## src/rtl/pipeline_stall_controller.sv

```systemverilog
// ---------------------------------------------------------------------------
// pipeline_stall_controller
//
// Central hazard sequencer for the 5-stage MIPS pipeline. It turns four
// hazard causes into one prioritized set of keep/bubble/flush controls for
// the PC and the IF/ID, ID/EX, EX/MEM and MEM/WB pipeline registers:
//   - load-use hazard between the load in EX and the instruction in ID
//   - taken branch resolved in EX
//   - variable-latency data memory (access in MEM without ack)
//   - multi-cycle mult/div unit, tracked by an IDLE/BUSY FSM and a
//     down-counter
//
// Ports:
//   clk_i, rst_i             clock, asynchronous active-high reset
//   ID_rs_i, ID_rt_i         source register indices of the ID instruction
//   EX_rt_i, EX_mem_read_i   destination / load flag of the EX instruction
//   EX_branch_taken_i        branch in EX resolved taken
//   EX_muldiv_start_i        EX instruction starts the mult/div unit
//   ID_hilo_use_i            ID instruction reads or writes HI/LO
//   MEM_mem_access_i         valid load/store in MEM
//   MEM_ack_i                data memory completes the access this cycle
//   pc_keep_o .. MEM_WB_zero_o   pipeline register controls
//   muldiv_busy_o            mult/div unit occupied
//   muldiv_done_o            last busy cycle (HI/LO written at its end)
//   muldiv_cnt_o             remaining busy cycles minus 1 (0 when idle)
// ---------------------------------------------------------------------------
module pipeline_stall_controller #(
    parameter int R_WIDTH       = 5,
    parameter int MULDIV_CYCLES = 32,
    parameter int CNT_WIDTH     = 6
) (
    input  logic                 clk_i,
    input  logic                 rst_i,
    input  logic [R_WIDTH-1:0]   ID_rs_i,
    input  logic [R_WIDTH-1:0]   ID_rt_i,
    input  logic [R_WIDTH-1:0]   EX_rt_i,
    input  logic                 EX_mem_read_i,
    input  logic                 EX_branch_taken_i,
    input  logic                 EX_muldiv_start_i,
    input  logic                 ID_hilo_use_i,
    input  logic                 MEM_mem_access_i,
    input  logic                 MEM_ack_i,
    output logic                 pc_keep_o,
    output logic                 IF_ID_keep_o,
    output logic                 IF_ID_flush_o,
    output logic                 ID_EX_keep_o,
    output logic                 ID_EX_zero_o,
    output logic                 EX_MEM_keep_o,
    output logic                 MEM_WB_zero_o,
    output logic                 muldiv_busy_o,
    output logic                 muldiv_done_o,
    output logic [CNT_WIDTH-1:0] muldiv_cnt_o
);

    localparam logic [CNT_WIDTH-1:0] CNT_LOAD = CNT_WIDTH'(MULDIV_CYCLES - 1);

    typedef enum logic {
        IDLE = 1'b0,
        BUSY = 1'b1
    } muldiv_state_t;

    muldiv_state_t          state, state_nxt;
    logic [CNT_WIDTH-1:0]   cnt, cnt_nxt;

    logic mem_wait;
    logic load_use;
    logic hilo_stall;
    logic busy;

    assign busy     = (state == BUSY);
    assign mem_wait = MEM_mem_access_i & ~MEM_ack_i;
    assign load_use = EX_mem_read_i & (EX_rt_i != '0) &
                      ((EX_rt_i == ID_rs_i) | (EX_rt_i == ID_rt_i));
    // A start still sitting in EX counts as busy: the ID instruction must
    // not touch HI/LO before the unit has even been launched.
    assign hilo_stall = ID_hilo_use_i & (busy | EX_muldiv_start_i);

    // Mult/div state register
    always_ff @(posedge clk_i or posedge rst_i) begin
        if (rst_i) begin
            state <= IDLE;
            cnt   <= '0;
        end else begin
            state <= state_nxt;
            cnt   <= cnt_nxt;
        end
    end

    // The unit runs independently of the pipeline: once launched it counts
    // through freezes and flushes. A start is only accepted when EX is not
    // frozen, otherwise the same instruction would be seen again next cycle.
    always_comb begin
        state_nxt = state;
        cnt_nxt   = cnt;
        unique case (state)
            IDLE: begin
                if (EX_muldiv_start_i && !mem_wait) begin
                    state_nxt = BUSY;
                    cnt_nxt   = CNT_LOAD;
                end
            end
            BUSY: begin
                // A start while busy is ignored; hilo_stall keeps it from
                // happening in a correct pipeline.
                if (cnt == '0) begin
                    state_nxt = IDLE;
                end else begin
                    cnt_nxt = cnt - 1'b1;
                end
            end
            default: begin
                state_nxt = IDLE;
                cnt_nxt   = '0;
            end
        endcase
    end

    // Prioritized pipeline controls. A taken branch under mem_wait needs no
    // storage: EX is frozen, so the branch is still presented once the
    // memory acknowledges and the redirect happens then.
    always_comb begin
        pc_keep_o     = 1'b0;
        IF_ID_keep_o  = 1'b0;
        IF_ID_flush_o = 1'b0;
        ID_EX_keep_o  = 1'b0;
        ID_EX_zero_o  = 1'b0;
        EX_MEM_keep_o = 1'b0;
        MEM_WB_zero_o = 1'b0;
        if (rst_i) begin
            // everything stays low while reset is asserted
        end else if (mem_wait) begin
            pc_keep_o     = 1'b1;
            IF_ID_keep_o  = 1'b1;
            ID_EX_keep_o  = 1'b1;
            EX_MEM_keep_o = 1'b1;
            MEM_WB_zero_o = 1'b1;
        end else if (EX_branch_taken_i) begin
            // The ID instruction is squashed, so any stall it would need
            // is moot.
            IF_ID_flush_o = 1'b1;
            ID_EX_zero_o  = 1'b1;
        end else if (load_use || hilo_stall) begin
            pc_keep_o     = 1'b1;
            IF_ID_keep_o  = 1'b1;
            ID_EX_zero_o  = 1'b1;
        end
    end

    assign muldiv_busy_o = ~rst_i & busy;
    assign muldiv_done_o = ~rst_i & busy & (cnt == '0);
    assign muldiv_cnt_o  = rst_i ? '0 : cnt;

endmodule

```

## config.mk

```make
export PLATFORM = asap7
export DESIGN_NAME = pipeline_stall_controller
export DESIGN_NICKNAME = d
export VERILOG_FILES = /design/src/rtl/pipeline_stall_controller.sv
export SDC_FILE = /design/constraint.sdc
export NUM_CORES = 1
export LEC_CHECK = 0
export BUFFER_PORTS_ARGS = -buffer_cell BUFx2_ASAP7_75t_R
export CAP_MARGIN = 20
export CORE_MARGIN = 2
export CORE_UTILIZATION = 47
export CORNER = TC
export CTS_CLUSTER_DIAMETER = 5
export DETAILED_ROUTE_END_ITERATION = 12
export PLACE_DENSITY = 0.8
export SETUP_SLACK_MARGIN = 10.0
export SKIP_LAST_GASP = 1
export SLEW_MARGIN = 20
export SYNTH_ARGS = -nofsm -noshare
export SYNTH_HDL_FRONTEND = slang
export SYNTH_SLANG_ARGS = --single-unit
```

## constraint.sdc

```tcl
# times in ps, capacitances in fF
create_clock -name clk_i -period 240 [get_ports clk_i]
set_input_delay 0 -clock clk_i [delete_from_list [all_inputs] [get_ports clk_i]]
set_output_delay 0 -clock clk_i [all_outputs]
set_load 5 [all_outputs]
```

## asap7_excerpts/config.mk

```make
# Excerpt of asap7/config.mk
# The design's config.mk overrides what is set with ?=.
export DONT_USE_CELLS          = *x1p*_ASAP7* *xp*_ASAP7*
export DONT_USE_CELLS          += SDF* ICG*
export MIN_ROUTING_LAYER       ?= M2
export MIN_CLK_ROUTING_LAYER   ?= M4
export MAX_ROUTING_LAYER       ?= M7
```

## asap7_excerpts/tech.lef

```lef
# Excerpt of asap7/lef/asap7_tech_1x_201209.lef
LAYER M1
  TYPE ROUTING ;
  DIRECTION VERTICAL ;
  PITCH 0.036 ;
  WIDTH 0.018 ;
END M1
LAYER M2
  TYPE ROUTING ;
  DIRECTION HORIZONTAL ;
  WIDTH 0.018 ;
  PITCH 0.045 0.036 ;
END M2
LAYER M3
  TYPE ROUTING ;
  DIRECTION VERTICAL ;
  PITCH 0.036 ;
  WIDTH 0.018 ;
END M3
LAYER M4
  TYPE ROUTING ;
  DIRECTION HORIZONTAL ;
  PITCH 0.048 ;
  WIDTH 0.024 ;
END M4
LAYER M5
  TYPE ROUTING ;
  DIRECTION VERTICAL ;
  PITCH 0.048 ;
  WIDTH 0.024 ;
END M5
LAYER M6
  TYPE ROUTING ;
  DIRECTION HORIZONTAL ;
  PITCH 0.064 ;
  WIDTH 0.032 ;
END M6
LAYER M7
  TYPE ROUTING ;
  DIRECTION VERTICAL ;
  PITCH 0.064 ;
  WIDTH 0.032 ;
  TYPE ROUTING ;
  DIRECTION VERTICAL ;
END M7
# Excerpt of asap7/lef/asap7sc7p5t_28_R_1x_220121a.lef
SITE asap7sc7p5t
  CLASS CORE ;
  SIZE 0.054 BY 0.270 ;
END asap7sc7p5t
```

## asap7_excerpts/setRC.tcl

```tcl
# Excerpt of asap7/setRC.tcl
# Resistance in kohm and capacitance in fF, per um of wire. Final timing uses extracted values instead.
set_layer_rc -layer M2 -resistance 4.62311E-02 -capacitance 1.84542E-01
set_layer_rc -layer M3 -resistance 3.63251E-02 -capacitance 1.53955E-01
set_layer_rc -layer M4 -resistance 2.03083E-02 -capacitance 1.89434E-01
set_layer_rc -layer M5 -resistance 1.93005E-02 -capacitance 1.71593E-01
set_layer_rc -layer M6 -resistance 1.18619E-02 -capacitance 1.76146E-01
set_layer_rc -layer M7 -resistance 1.25311E-02 -capacitance 1.47030E-01
set_wire_rc -signal -resistance 3.23151E-02 -capacitance 1.73323E-01
set_wire_rc -clock -resistance 5.13971E-02 -capacitance 1.44549E-01
```

## asap7_excerpts/cells.lib

```liberty
/* An excerpt, not the whole library; the values are those that the flow read. Cells: for some kinds
   of gate, the type with the most instances after synthesis of the first run. It also covers part
   of the worst setup path after synthesis of the first run. Some of that path's arcs have their
   delay table, in full. Where several tables fit an arc's edges, the slowest sets its delay; tables
   that set no delay on this path are left out. Further tables are examples, with their first few
   index points only. All files have the units and conditions of the first. Everything else is left
   out. */
/* asap7/lib/NLDM/asap7sc7p5t_INVBUF_RVT_TT_nldm_220122.lib.gz */
library (asap7sc7p5t_INVBUF_RVT_TT_nldm_211120) {
  delay_model : table_lookup;
  capacitive_load_unit (1,ff);
  leakage_power_unit : "1pW";
  time_unit : "1ps";
  voltage_unit : "1V";
  input_threshold_pct_fall : 50;
  input_threshold_pct_rise : 50;
  nom_temperature : 25;
  nom_voltage : 0.7;
  output_threshold_pct_fall : 50;
  output_threshold_pct_rise : 50;
  slew_lower_threshold_pct_fall : 10;
  slew_lower_threshold_pct_rise : 10;
  slew_upper_threshold_pct_fall : 90;
  slew_upper_threshold_pct_rise : 90;
  operating_conditions (PVT_0P7V_25C) {
    process : 1;
    temperature : 25;
    voltage : 0.7;
  }
  lu_table_template (delay_template_7x7_x1) {
    variable_1 : input_net_transition;
    variable_2 : total_output_net_capacitance;
  }
  cell (BUFx6f_ASAP7_75t_R) {
    area : 0.1458;
    pin (Y) {
      direction : output;
      function : "A";
      timing () {
        related_pin : "A";
        timing_sense : positive_unate;
        timing_type : combinational;
        cell_fall (delay_template_7x7_x1) {
          index_1 ("5, 10, 20, 40, 80, 160, 320");
          index_2 ("2.88, 5.76, 11.52, 23.04, 46.08, 92.16, 184.32");
          values ( \
            "15.8558, 18.1043, 21.8641, 28.5753, 41.4033, 66.7055, 117.228", \
            "17.6858, 19.9362, 23.7036, 30.4251, 43.2495, 68.5685, 119.083", \
            "21.2604, 23.4789, 27.2467, 33.9522, 46.7578, 72.028, 122.543", \
            "27.2737, 29.6023, 33.501, 40.2615, 53.0502, 78.4474, 128.971", \
            "35.5785, 38.1133, 42.1747, 49.1103, 61.9839, 87.2891, 137.748", \
            "46.8189, 49.6562, 54.0969, 61.3466, 74.2953, 99.6163, 150.213", \
            "62.2754, 65.5446, 70.569, 78.3292, 91.6669, 116.761, 167" \
          );
        }
      }
    }
    pin (A) {
      direction : input;
      capacitance : 1.20287;
    }
  }
  cell (INVx1_ASAP7_75t_R) {
    area : 0.04374;
    leakage_power () {
      value : 51.1588;
    }
    pin (Y) {
      direction : output;
      function : "!A";
    }
    pin (A) {
      direction : input;
      capacitance : 0.619928;
    }
  }
}
/* asap7/lib/NLDM/asap7sc7p5t_OA_RVT_TT_nldm_211120.lib.gz */
library (asap7sc7p5t_OA_RVT_TT_nldm_211120) {
  lu_table_template (delay_template_7x7_x1) {
    variable_1 : input_net_transition;
    variable_2 : total_output_net_capacitance;
  }
  cell (OA21x2_ASAP7_75t_R) {
    area : 0.10206;
    leakage_power () {
      value : 177.822;
    }
    pin (Y) {
      direction : output;
      function : "(A1 * B) + (A2 * B)";
    }
    pin (A1) {
      direction : input;
      capacitance : 0.554684;
    }
    pin (A2) {
      direction : input;
      capacitance : 0.584891;
    }
    pin (B) {
      direction : input;
      capacitance : 0.572654;
    }
  }
  cell (OA22x2_ASAP7_75t_R) {
    area : 0.1458;
    pin (Y) {
      direction : output;
      function : "(A1 * B1) + (A1 * B2) + (A2 * B1) + (A2 * B2)";
      timing () {
        related_pin : "A2";
        timing_sense : positive_unate;
        timing_type : combinational;
        when : "(!A1 * B1 * !B2)";
        cell_fall (delay_template_7x7_x1) {
          index_1 ("5, 10, 20, 40, 80, 160, 320");
          index_2 ("1.44, 2.88, 5.76, 11.52, 23.04, 46.08, 92.16");
          values ( \
            "24.7057, 28.3546, 34.2931, 44.5456, 63.6629, 101.173, 175.956", \
            "26.0305, 29.6791, 35.6188, 45.8705, 64.9991, 102.511, 177.298", \
            "29.2246, 32.8617, 38.8268, 49.0919, 68.2091, 105.701, 180.455", \
            "35.2865, 38.9558, 44.9234, 55.2082, 74.3536, 111.87, 186.674", \
            "44.3529, 48.2427, 54.4526, 64.9826, 84.2434, 121.757, 196.561", \
            "56.8215, 61.106, 67.6718, 78.4325, 97.8462, 135.603, 210.404", \
            "73.8332, 78.6602, 85.8409, 97.1309, 116.683, 154.306, 229.383" \
          );
        }
      }
    }
    pin (A1) {
      direction : input;
      capacitance : 0.547235;
    }
    pin (A2) {
      direction : input;
      capacitance : 0.585863;
    }
    pin (B1) {
      direction : input;
      capacitance : 0.500152;
    }
    pin (B2) {
      direction : input;
      capacitance : 0.554659;
    }
  }
}
/* asap7/lib/NLDM/asap7sc7p5t_SEQ_RVT_TT_nldm_220123.lib */
library (asap7sc7p5t_SEQ_RVT_TT_nldm_220123) {
  lu_table_template (delay_template_7x7) {
    variable_1 : input_net_transition;
    variable_2 : total_output_net_capacitance;
  }
  cell (DFFASRHQNx1_ASAP7_75t_R) {
    area : 0.37908;
    pin (QN) {
      direction : output;
      function : "IQN";
      timing () {
        related_pin : "CLK";
        timing_sense : non_unate;
        timing_type : rising_edge;
        cell_rise (delay_template_7x7) {
          index_1 ("5, 10, 20, 40, 80, 160, 320");
          index_2 ("0.72, 1.44, 2.88, 5.76, 11.52, 23.04, 46.08");
          values ( \
            "51.286, 56.4726, 65.0016, 79.1087, 103.387, 149.391, 240.437", \
            "53.0107, 58.1956, 66.7304, 80.8384, 105.117, 151.12, 242.151", \
            "56.3661, 61.5683, 70.0939, 84.197, 108.496, 154.343, 245.679", \
            "61.9452, 67.1315, 75.668, 89.7751, 114.05, 160.054, 251.087", \
            "69.8395, 75.034, 83.5705, 97.6775, 121.97, 167.944, 259.157", \
            "80.5917, 85.7686, 94.3048, 108.414, 132.658, 178.637, 269.669", \
            "94.6007, 99.7828, 108.309, 122.414, 146.703, 192.672, 283.54" \
          );
        }
      }
    }
    pin (CLK) {
      direction : input;
      capacitance : 0.462899;
    }
    pin (D) {
      direction : input;
      capacitance : 0.561679;
    }
    pin (RESETN) {
      direction : input;
      capacitance : 0.73979;
    }
    pin (SETN) {
      direction : input;
      capacitance : 1.07945;
    }
    ff (IQN,IQNN) {
      clear : "!SETN";
      clocked_on : "CLK";
      next_state : "!D";
      preset : "!RESETN";
    }
  }
}
/* asap7/lib/NLDM/asap7sc7p5t_SIMPLE_RVT_TT_nldm_211120.lib.gz */
library (asap7sc7p5t_SIMPLE_RVT_TT_nldm_211120) {
  power_lut_template (power_template_7x7_x1) {
    variable_1 : input_transition_time;
    variable_2 : total_output_net_capacitance;
  }
  cell (NOR2x1_ASAP7_75t_R) {
    area : 0.08748;
    leakage_power () {
      value : 82.0628;
    }
    pin (Y) {
      direction : output;
      function : "(!A * !B)";
    }
    pin (A) {
      direction : input;
      capacitance : 1.00136;
    }
    pin (B) {
      direction : input;
      capacitance : 1.01718;
    }
  }
  cell (XOR2x2_ASAP7_75t_R) {
    area : 0.16038;
    leakage_power () {
      value : 239.295;
    }
    pin (Y) {
      direction : output;
      function : "(A * !B) + (!A * B)";
      internal_power () {
        related_pin : "B";
        when : "!A";
        rise_power (power_template_7x7_x1) {
          index_1 ("5, 10");
          index_2 ("1.44, 2.88");
          values ( \
            "0.198059, 0.204253", \
            "0.195256, 0.201792" \
          );
        }
      }
    }
    pin (A) {
      direction : input;
      capacitance : 0.920837;
    }
    pin (B) {
      direction : input;
      capacitance : 0.972031;
    }
  }
}
```

# == The excerpt's cells in the synthesized netlist of the first run ==
# synth_cells_by_type
cell,count,area_um2
XOR2x2,10,1.604
INVx1,9,0.394
OA21x2,8,0.816
NOR2x1,8,0.700
DFFASRHQNx1,7,2.654
BUFx6f,3,0.437
OA22x2,2,0.292
types not in the excerpt (16),30,3.120
all cells,77,10.016

# == Slew, load and delay along the worst setup path after synthesis of the first run ==
# No wires, ideal clock.
# synth_launch
path_type,register to register
launch_clock_arrival_ps,0.0
# synth_arcs
cell,pins,edge_in_out,in_slew_ps,load_fF,arc_delay_ps
DFFASRHQNx1,CLK -> QN,rise -> rise,0.0,3.98,68.7
AND5x2,D -> Y,rise -> rise,48.5,2.04,49.0
AOI21x1,A2 -> Y,rise -> fall,19.9,1.69,14.1
OR2x2,B -> Y,fall -> fall,23.5,1.20,27.8
BUFx6f,A -> Y,fall -> fall,10.6,2.31,17.5
OA22x2,A2 -> Y,fall -> fall,7.3,0.56,23.1
# synth_path_end
arrival_ps,200.1
required_time_ps,231.5
setup_slack_ps,31.3

==> summary.txt, run 1 <==
Status
  • Status: completed

Power and ir drop
  • Reg power frac: 0.303
  • Pwr dens: 19260 nW/um^2
  • Worst vdd ir: 4.994 mV
  • Leakage power: 10.15 nW
  • Combinational share of power: 0.588
  • Cell-internal power: 0.1586 mW
  • Switching Fraction: 0.4029
  • Clock power share: 0.109
  • Total net switching power: 0.1070 mW
  • Power, Total: 0.2656 mW

Clock tree
  • H-tree levels: 1
  • Root Driver: BUFx2
  • Total CTS buffers: 3
  • CTS tree: done
  • Clk buf depth: 2
  • Clock Sinks: 7
  • Post-CTS sizing: 0
  • Worst-Skew Late Latency: 37 ps
  • Clock transition at path regs: 15 ps

Logic synthesis
  • Share of the synthesized area in the top cell type: 0.2649
  • Yosys top cell by area: DFFASRHQNx1
  • #FFs+latches synth: 7
  • Cells after Synth: 77
  • Sequential fraction of the synthesis area: 0.2649
  • Synthesized area: 10.02 um^2
  • Top cells by area, synth: DFFASRHQNx1 (26%), XOR2x2 (16%), OA21x2 (8.2%)
  • Asr flop ratio synth: 1.000
  • Yosys cell types: 23
  • Mean post-synth cell area: 0.1301 um^2
  • Dominant synthesized flop cell: DFFASRHQNx1
  • Warnings, synthesis: 1

STA
  • Setup TNS: 0 ps
  • Fmax: 4579 MHz
  • Worst setup margin: 21.60 ps
  • Clk_skew: 1.908 ps
  • Final hold viol count: 0
  • Worst slew pin tran: 60.86 ps
  • Final setup viols: 0
  • Max Transition Viols Final: 0
  • Fin crit share: 0.9100
  • Max_slew headroom: 0.8098
  • RSZ-0062 raised after global routing: false
  • Tmin final: 218.4 ps

GRT
  • Global routing usage on M4: 0.02359
  • First-pass GRT wire length: 391 um
  • Vias in the first global route: 820
  • All-layer global routing usage: 0.04071
  • Most Crowded Layer GR: M2
  • M3 Resource Use GR: 0.07317
  • Pin count of the biggest net entering global routing: 10
  • Global route overflow: 0
  • M2 Use GR: 0.07333

Cells and area
  • Fillers: 118
  • Non-Filler Instances: 153
  • Final Cell Area: 13.79 um^2
  • ANT cells: 0
  • Area grow syn2layout: 37.71%
  • Final #Nets: 145
  • Most frequent cells in the layout: BUFx2 (42), XOR2x2 (10), INVx1 (9)
  • FF+latch area: 2.654 um^2
  • Share of cells above drive strength 1: 0.6281
  • Most common cell after layout, fill and taps aside: BUFx2
  • Multi-input gate area: 6.211 um^2

Floorplanning
  • Die height: 8.616 um
  • Die span in x: 8.616 um
  • Die footprint: 74.24 um^2
  • IO Pins: 38
  • Initial Util: 0.5111
  • # rows: 16
  • CORE AREA: 19.60 um^2

Drt
  • Initial DRC Count: 48
  • Routed Antenna Nets: 0
  • Vias: 825
  • Routed WL: 247 um
  • # DRC: 0
  • Avg WL per Cell: 1.614 um
  • Drt first pass iters: 2
  • DR vias/cell: 5.392

Critical path
  • Startpoint Class: flop
  • CP Class: reg -> out
  • Crit path cell chain: AND5x2 > AND3x1 > BUFx2
  • Max incr delay on CP: 79 ps
  • Reg-to-reg endpoint: cnt[0]$_DFFE_PP0P_
  • CP Capture Type: primary output
  • R2R Setup Slk: 32 ps
  • Largest delay share family, worst path: flip-flops
  • Crit path buf inv count: 1
  • Slowest cell on crit path: DFFASRHQNx1
  • Worst-path fanout max: 6
  • R2R Path Start: cnt[1]$_DFFE_PP0P_
  • Reg2reg path depth: 4
  • CP arrival: 218 ps
  • Required @ worst endpoint: 240 ps

Flow run
  • Max-cap viol count: 0

Placement
  • Placed Cells incl. Taps: 148
  • Gpl congestion: 0.4892
  • Pre-CTS WS: 36.48 ps
  • Placed Area: 13.43 um^2
  • I/O Buffers: 37
  • HPWL after detailed placement: 217.2 um

Worst hold path
  • Hold Crit Class: in -> async
per-stage QoR:
stage,utilization,hold slack [ps]
floorplan,-,7.505
global placement,0.6853,27.40
detailed placement,0.6853,26.81
CTS,0.7039,2.705
global route,0.7039,4.573
finish,0.7039,2.778
area by class of cell:
class,count,area share
multi-input cells,53,0.4503
repair buffers,40,0.2135
flip-flops and latches,7,0.1924
well taps,32,0.06765
inverters,10,0.03277
tie cells,7,0.02220
clock buffers,4,0.02114
flip-flops by register name (all words and copies together), names as in the netlist:
name,flops
busy,1
cnt,6
power by group through the flow:
stage | Combinational (mW) | Clock [mW] | Sequential (mW)
after detailed placement | 0.156 | 0 | 0.0804
after global placement | 0.156 | 0 | 0.0795
final | 0.156 | 0.0289 | 0.0805
after global routing | 0.163 | 0.0309 | 0.0818
after floorplan | 0.126 | 0 | 0.0786
after CTS | 0.157 | 0.0292 | 0.0803
per-layer routing:
metal,routed length [um],part of all wire
M3,97,0.39
M4,30,0.12
M6,0,0
M2,83,0.34
M5,35,0.14
M7,0,0
worst register-to-register path, delay by kind of cell (launching register included):
family / cells / stage delay, ps
AO/OA/AOI/OAI: 2 / 41
flip-flops: 1 / 80
AND/OR/NAND/NOR: 2 / 70
worst max-delay path by stage:
stage,endpoint,cells after the start,startpoint
2_1_floorplan,cnt[3]$_DFFE_PP0P_,5,cnt[3]$_DFFE_PP0P_
3_5_place_dp,cnt[4]$_DFFE_PP0P_,4,cnt[1]$_DFFE_PP0P_
5_1_grt,muldiv_done_o,3,cnt[1]$_DFFE_PP0P_
3_3_place_gp,cnt[4]$_DFFE_PP0P_,4,cnt[0]$_DFFE_PP0P_
6_report,muldiv_done_o,3,cnt[1]$_DFFE_PP0P_
4_1_cts,muldiv_done_o,3,cnt[1]$_DFFE_PP0P_
synth_stat cells, drive strengths merged, types with 3 or more instances:
cell / number
OA21: 8
AND2: 5
AND3: 3
XOR2: 10
BUF: 6
DFFASRHQN: 7
NOR2: 8
INV: 10
repair_timing:
action	CTS	global route
setup buffers	0	0
hold buffers	1	0
hold endpoints to repair	7	0
endpoints found under the setup margin	0	0
cells by family (layout without fill, tap and decap cells):
family                 Yosys count  in the layout  share of synthesized area
XOR/XNOR                        12             12                     0.1921
AND/OR/NAND/NOR                 26             26                     0.2562
buffers and inverters           16             54                     0.1106
AO/OA/AOI/OAI                   15             15                     0.1718
other                            1              7                   0.004367
flip-flops                       7              7                     0.2649
(Power assumes the default switching activity.)
==> run 2, diff against run 1 <==
--- a/config.mk
+++ b/config.mk
@@ -7,8 +7,10 @@
 export LEC_CHECK = 0
 export BUFFER_PORTS_ARGS = -buffer_cell BUFx2_ASAP7_75t_R
 export CAP_MARGIN = 20
+export CELL_PAD_IN_SITES_DETAIL_PLACEMENT = 0
+export CELL_PAD_IN_SITES_GLOBAL_PLACEMENT = 1
 export CORE_MARGIN = 2
-export CORE_UTILIZATION = 47
+export CORE_UTILIZATION = 35
 export CORNER = TC
 export CTS_CLUSTER_DIAMETER = 5
 export DETAILED_ROUTE_END_ITERATION = 12
==> summary.txt, run 2 (synthesized netlist as in run 1, its figures left out) <==
Clock tree
  • Total CTS buffers: 3 (unchanged)
  • CTS tree: done (unchanged)
  • Clk buf depth: 2 (unchanged)
  • Clock transition at path regs: 15 ps (about the same)
  • Worst-Skew Late Latency: 38 ps (was 37 ps)
  • H-tree levels: 1 (unchanged)
  • Post-CTS sizing: 0 (unchanged)
  • Root Driver: BUFx2 (unchanged)
  • Clock Sinks: 7 (unchanged)

Status
  • Status: completed (unchanged)

STA
  • Max Transition Viols Final: 0 (unchanged)
  • Worst slew pin tran: 58.59 ps (was 60.86 ps)
  • RSZ-0062 raised after global routing: false (unchanged)
  • Max_slew headroom: 0.8169 (was 0.8098)
  • Setup TNS: 0 ps (unchanged)
  • Hold WS: 2.688 ps (was 2.778 ps)
  • Final setup viols: 0 (unchanged)
  • Fin crit share: 0.9033 (was 0.9100)
  • Clk_skew: 2.161 ps (was 1.908 ps)
  • Tmin final: 216.8 ps (was 218.4 ps)
  • Final hold viol count: 0 (unchanged)
  • Fmax: 4613 MHz (was 4579 MHz)

Critical path
  • Max incr delay on CP: 75 ps (was 79 ps)
  • Required @ worst endpoint: 240 ps (about the same)
  • Slowest cell on crit path: DFFASRHQNx1 (unchanged)
  • CP Class: reg -> out (unchanged)
  • Crit path buf inv count: 1 (unchanged)
  • Worst-path fanout max: 5 (was 6)
  • Largest delay share family, worst path: simple AND/OR/NAND/NOR gates (was flip-flops)
  • CP arrival: 217 ps (was 218 ps)
  • CP Capture Type: primary output (unchanged)
  • Crit path cell chain: AND5x2 > AND3x1 > BUFx2 (unchanged)
  • Startpoint Class: flop (unchanged)

Floorplanning
  • CORE AREA: 27.15 um^2 (was 19.60 um^2)
  • Die span in x: 9.349 um (was 8.616 um)
  • Die footprint: 87.40 um^2 (was 74.24 um^2)
  • Initial Util: 0.3689 (was 0.5111)
  • Die height: 9.349 um (was 8.616 um)
  • # rows: 19 (was 16)
  • IO Pins: 38 (unchanged)

Power and ir drop
  • Power, Total: 0.2696 mW (was 0.2656 mW)
  • Worst vdd ir: 6.186 mV (was 4.994 mV)
  • Pwr dens: 19180 nW/um^2 (was 19260 nW/um^2)
  • Leakage power: 10.26 nW (was 10.15 nW)

Cells and area
  • Most common cell after layout, fill and taps aside: BUFx2 (unchanged)
  • Max reg flops: 6 (unchanged)
  • Share of cells above drive strength 1: 0.6311 (was 0.6281)
  • Reg with most FFs: cnt (unchanged)
  • Fillers: 154 (was 118)
  • Most frequent cells in the layout: BUFx2 (42), XOR2x2 (10), INVx1 (9) (unchanged)
  • Non-Filler Instances: 160 (was 153)
  • ANT cells: 0 (unchanged)
  • Area grow syn2layout: 40.33% (was 37.71%)
  • Final #Nets: 146 (was 145)

Worst hold path
  • Hold Crit Class: in -> async (unchanged)

Drt
  • Routed Antenna Nets: 0 (unchanged)
  • M3 wire len: 95 um (was 97 um)
  • M4 wire length: 32 um (was 30 um)
  • Avg WL per Cell: 1.613 um (was 1.614 um)
  • DR vias/cell: 5.213 (was 5.392)
  • DR top layer: M5
  • Vias: 834 (was 825)
  • Initial DRC Count: 19 (was 48)
  • Routed WL: 258 um (was 247 um)
  • Drt first pass iters: 2 (unchanged)
  • WL M2: 105 um (was 83 um)
  • # DRC: 0 (unchanged)

GRT
  • All-layer global routing usage: 0.03680 (was 0.04071)
  • Global route overflow: 0 (unchanged)
  • Vias in the first global route: 815 (was 820)
  • First-pass GRT wire length: 414 um (was 391 um)
  • Pin count of the biggest net entering global routing: 10 (unchanged)

Placement
  • I/O Buffers: 37 (unchanged)
  • HPWL after detailed placement: 226.6 um (was 217.2 um)
  • Gpl congestion: 0.4998 (was 0.4892)
  • Placed Cells incl. Taps: 155 (was 148)

Flow run
  • Max-cap viol count: 0 (unchanged)
run 2: cell types whose count changed in the layout (fill, tap and decap cells not counted), sizes merged:
cell / before / now
BUF: 44 / 45
run 2: per-stage QoR:
stage	instance area, um^2	util	setup slack (ps)
4_1_cts	14.06	0.5177	22.65
6_report	14.06	0.5177	23.21
3_3_place_gp	13.69	0.5043	39.32
2_1_floorplan	10.28	-	31.33
5_1_grt	14.06	0.5177	14.82
3_5_place_dp	13.69	0.5043	34.74
run 2: metal layers:
metal  global-route usage  vias to the layer above
M1                      -                      336
M2                0.07939                      425
M3                0.05884                       52
M4                0.02219                       21
M5                0.02247                        0
M6                      0                        0
M7                      0                        -
run 2: layout make-up:
class | instances | area, um^2 | share of cell area
multi-input cells | 53 | 6.211 | 0.4419
tie cells | 7 | 0.3062 | 0.02178
inverters | 10 | 0.4520 | 0.03216
flip-flops and latches | 7 | 2.654 | 0.1888
well taps | 38 | 1.108 | 0.07884
clock buffers | 4 | 0.2916 | 0.02075
repair buffers | 41 | 3.033 | 0.2158
run 2: worst register-to-register path: stages (launching register included):
cell	delay (ps)
DFFASRHQNx1	77
AND5x2	43
AOI21x1	18
OR2x2	29
OA22x2	24
run 2: power breakdown:
| part | switching [mW] | leakage, nW | total [mW] | internal, mW |
|---|---|---|---|---|
| registers | 0.0194 | 1.29 | 0.0777 | 0.0583 |
| clock network | 0.0131 | 0.273 | 0.0298 | 0.0168 |
| logic | 0.0756 | 8.69 | 0.162 | 0.0864 |
| total | 0.108 | 10.3 | 0.270 | 0.161 |
run 2: worst paths after layout:
kind | from | to | cells after the start | slack, ps
max in group asynchronous | rst_i | cnt[2]$_DFFE_PP0P_ | 3 | 213
max | cnt[2]$_DFFE_PP0P_ | muldiv_done_o | 3 | 23
min in group clk_i | EX_muldiv_start_i | cnt[5]$_DFFE_PP0P_ | 4 | 14
min | rst_i | cnt[1]$_DFFE_PP0P_ | 3 | 3
max reg2reg | cnt[2]$_DFFE_PP0P_ | cnt[4]$_DFFE_PP0P_ | 4 | 32
min reg2reg | cnt[5]$_DFFE_PP0P_ | cnt[5]$_DFFE_PP0P_ | 2 | 81
run 2: what timing repair did:
action	4_1_cts	5_1_grt
setup buffers	0	0
endpoints found under the setup margin	0	0
hold buffers	1	0
endpoints found under the hold margin	7	0
==> run 3, diff against run 2 <==
--- a/config.mk
+++ b/config.mk
@@ -9,7 +9,7 @@
 export CAP_MARGIN = 20
 export CELL_PAD_IN_SITES_DETAIL_PLACEMENT = 0
 export CELL_PAD_IN_SITES_GLOBAL_PLACEMENT = 1
-export CORE_MARGIN = 2
+export CORE_MARGIN = 3
 export CORE_UTILIZATION = 35
 export CORNER = TC
 export CTS_CLUSTER_DIAMETER = 5
==> constraint.sdc (replaced) <==
# times in ps, capacitances in fF
create_clock -name clk_i -period 207 [get_ports clk_i]
set_input_delay 0 -clock clk_i [delete_from_list [all_inputs] [get_ports clk_i]]
set_output_delay 0 -clock clk_i [all_outputs]
set_load 5 [all_outputs]
==> summary.txt, run 3 (synthesized netlist as in run 1, its figures left out) <==
STA
  • Fmax: 4944 MHz
  • Max Transition Viols Final: 0 (unchanged)
  • Final hold viol count: 0 (unchanged)
  • Tmin final: 202.3 ps
  • Hold WS: 12.20 ps (was 2.688 ps)
  • Worst slew pin tran: 53.70 ps (was 58.59 ps)
  • Final setup viols: 0 (unchanged)
  • Fin crit share: 0.9772
  • Worst setup margin: 4.727 ps (was 23.21 ps)
  • RSZ-0062 raised after global routing: true (was false)
  • Max_slew headroom: 0.8322 (was 0.8169)
  • Clk_skew: 1.684 ps (was 2.161 ps)

Drt
  • Routed Antenna Nets: 0 (unchanged)
  • Avg WL per Cell: 1.826 um (was 1.613 um)
  • Routed WL: 305 um (was 258 um)
  • Vias: 864 (was 834)
  • Drt first pass iters: 2 (unchanged)
  • # DRC: 0 (unchanged)
  • DR vias/cell: 5.174 (was 5.213)
  • Initial DRC Count: 12 (was 19)

Power and ir drop
  • Clock power share: 0.095 (was 0.111)
  • Cell-internal power: 0.2199 mW (was 0.1615 mW)
  • Switching Fraction: 0.3770 (was 0.4009)
  • Reg power frac: 0.240 (was 0.288)
  • Pwr dens: 23550 nW/um^2 (was 19180 nW/um^2)
  • Combinational share of power: 0.664 (was 0.601)
  • Worst vdd ir: 7.200 mV (was 6.186 mV)
  • Total net switching power: 0.1331 mW (was 0.1081 mW)
  • Power, Total: 0.3530 mW (was 0.2696 mW)
  • Leakage power: 11.98 nW (was 10.26 nW)

Placement
  • Pre-CTS WS: 13.84 ps (was 34.74 ps)
  • HPWL after detailed placement: 268.1 um (was 226.6 um)
  • Gpl congestion: 0.4818 (was 0.4998)
  • Placed Cells incl. Taps: 158 (was 155)
  • I/O Buffers: 37 (unchanged)
  • Placed Area: 14.08 um^2 (was 13.69 um^2)

Flow run
  • Max-cap viol count: 0 (unchanged)

Critical path
  • Worst-path fanout max: 3 (was 5)
  • R2R Path Start: busy$_DFF_PP0_ (was cnt[2]$_DFFE_PP0P_)
  • Startpoint Class: flop (unchanged)
  • Required @ worst endpoint: 207 ps (was 240 ps)
  • CP arrival: 202 ps (was 217 ps)
  • CP Class: reg -> out (unchanged)
  • Critical path launch point: busy$_DFF_PP0_ (was cnt[2]$_DFFE_PP0P_)
  • CP Capture Type: primary output (unchanged)

Clock tree
  • Total CTS buffers: 3 (unchanged)
  • H-tree levels: 1 (unchanged)
  • Root Driver: BUFx2 (unchanged)
  • Clk buf depth: 2 (unchanged)
  • Clock transition at path regs: 14 ps (was 15 ps)
  • Worst-Skew Late Latency: 37 ps (was 38 ps)
  • CTS tree: done (unchanged)
  • Clock Sinks: 7 (unchanged)

Floorplanning
  • # rows: 18 (was 19)
  • Die height: 11.35 um (was 9.349 um)
  • IO Pins: 38 (unchanged)
  • Die span in x: 11.35 um (was 9.349 um)
  • CORE AREA: 25.72 um^2 (was 27.15 um^2)
  • Initial Util: 0.3894 (was 0.3689)
  • Die footprint: 128.8 um^2 (was 87.40 um^2)

Cells and area
  • Most common cell after layout, fill and taps aside: BUFx2 (unchanged)
  • Most frequent cells in the layout: BUFx2 (37), BUFx3 (15), XOR2x2 (10) (was BUFx2 (42), XOR2x2 (10), INVx1 (9))
  • FF+latch area: 2.654 um^2 (unchanged)
  • Final #Nets: 155 (was 146)
  • Final Cell Area: 14.99 um^2 (was 14.06 um^2)
  • ANT cells: 0 (unchanged)
  • Max reg flops: 6 (unchanged)
  • Multi-input gate area: 6.226 um^2 (was 6.211 um^2)
  • Share of cells above drive strength 1: 0.6641 (was 0.6311)
  • Reg with most FFs: cnt (unchanged)
  • Area grow syn2layout: 49.64% (was 40.33%)
  • Fillers: 162 (was 154)
  • Non-Filler Instances: 167 (was 160)

Worst hold path
  • Hold Crit Class: in -> reg (was in -> async)
  • HP Start: EX_muldiv_start_i

Status
  • Status: completed (unchanged)

GRT
  • All-layer global routing usage: 0.02763 (was 0.03680)
  • Global route overflow: 0 (unchanged)
  • Pin count of the biggest net entering global routing: 10 (unchanged)
  • Vias in the first global route: 872 (was 815)
  • First-pass GRT wire length: 432 um (was 414 um)
[run 3: layout make-up]
type	count	share of cell area
tie cells	7	0.02043
inverters	10	0.03016
repair buffers	50	0.2675
flip-flops and latches	7	0.1770
clock buffers	4	0.01946
well taps	36	0.07004
multi-input cells	53	0.4154
[run 3: stage by stage]
stage                     TNS [ps]    util
after floorplan             -4.018       -
after global placement           0  0.5476
after detailed placement         0  0.5476
after CTS                        0  0.5743
after global routing        -7.851  0.5828
final                            0  0.5828
[run 3: power groups by stage]
stage / clock network [mW] / registers [mW] / logic [mW]
6_report: 0.0337 / 0.0848 / 0.235
5_1_grt: 0.0366 / 0.0860 / 0.244
4_1_cts: 0.0344 / 0.0845 / 0.224
3_5_place_dp: 0 / 0.0866 / 0.209
3_3_place_gp: 0 / 0.0863 / 0.208
2_1_floorplan: 0 / 0.0911 / 0.147
[run 3: per-layer routing]
layer  GRT usage  vias up  wire [um]
M1             -      354          -
M2       0.05217      424        106
M7             0        -          0
M3       0.04095       56        106
M4       0.02222       30         41
M5       0.02401        0         50
M6             0        0          0
[run 3: timing repair]
action                                  CTS  global route
resized for setup                         4             4
endpoints found under the hold margin     4             0
setup buffers                             3             1
endpoints found under the setup margin    4             9
pin swaps                                 0             3
hold buffers                              1             0
[run 3: final timing paths]
kind / end / slack, ps / cells past startpoint
worst max-delay path: IF_ID_keep_o / 5 / 4
worst min-delay path: cnt[5]$_DFFE_PP0P_ / 12 / 4
worst max register to register: cnt[3]$_DFFE_PP0P_ / 8 / 5
worst min register to register: cnt[5]$_DFFE_PP0P_ / 80 / 2
max in group asynchronous: cnt[3]$_DFFE_PP0P_ / 163 / 4
min in group asynchronous: busy$_DFF_PP0_ / 17 / 4
[run 3: worst max-delay path, cell delays in order, from the launching register on]
cell	delay (ps)
DFFASRHQNx1	63
INVx1	14
OA21x2	26
AO221x2	37
BUFx3	25
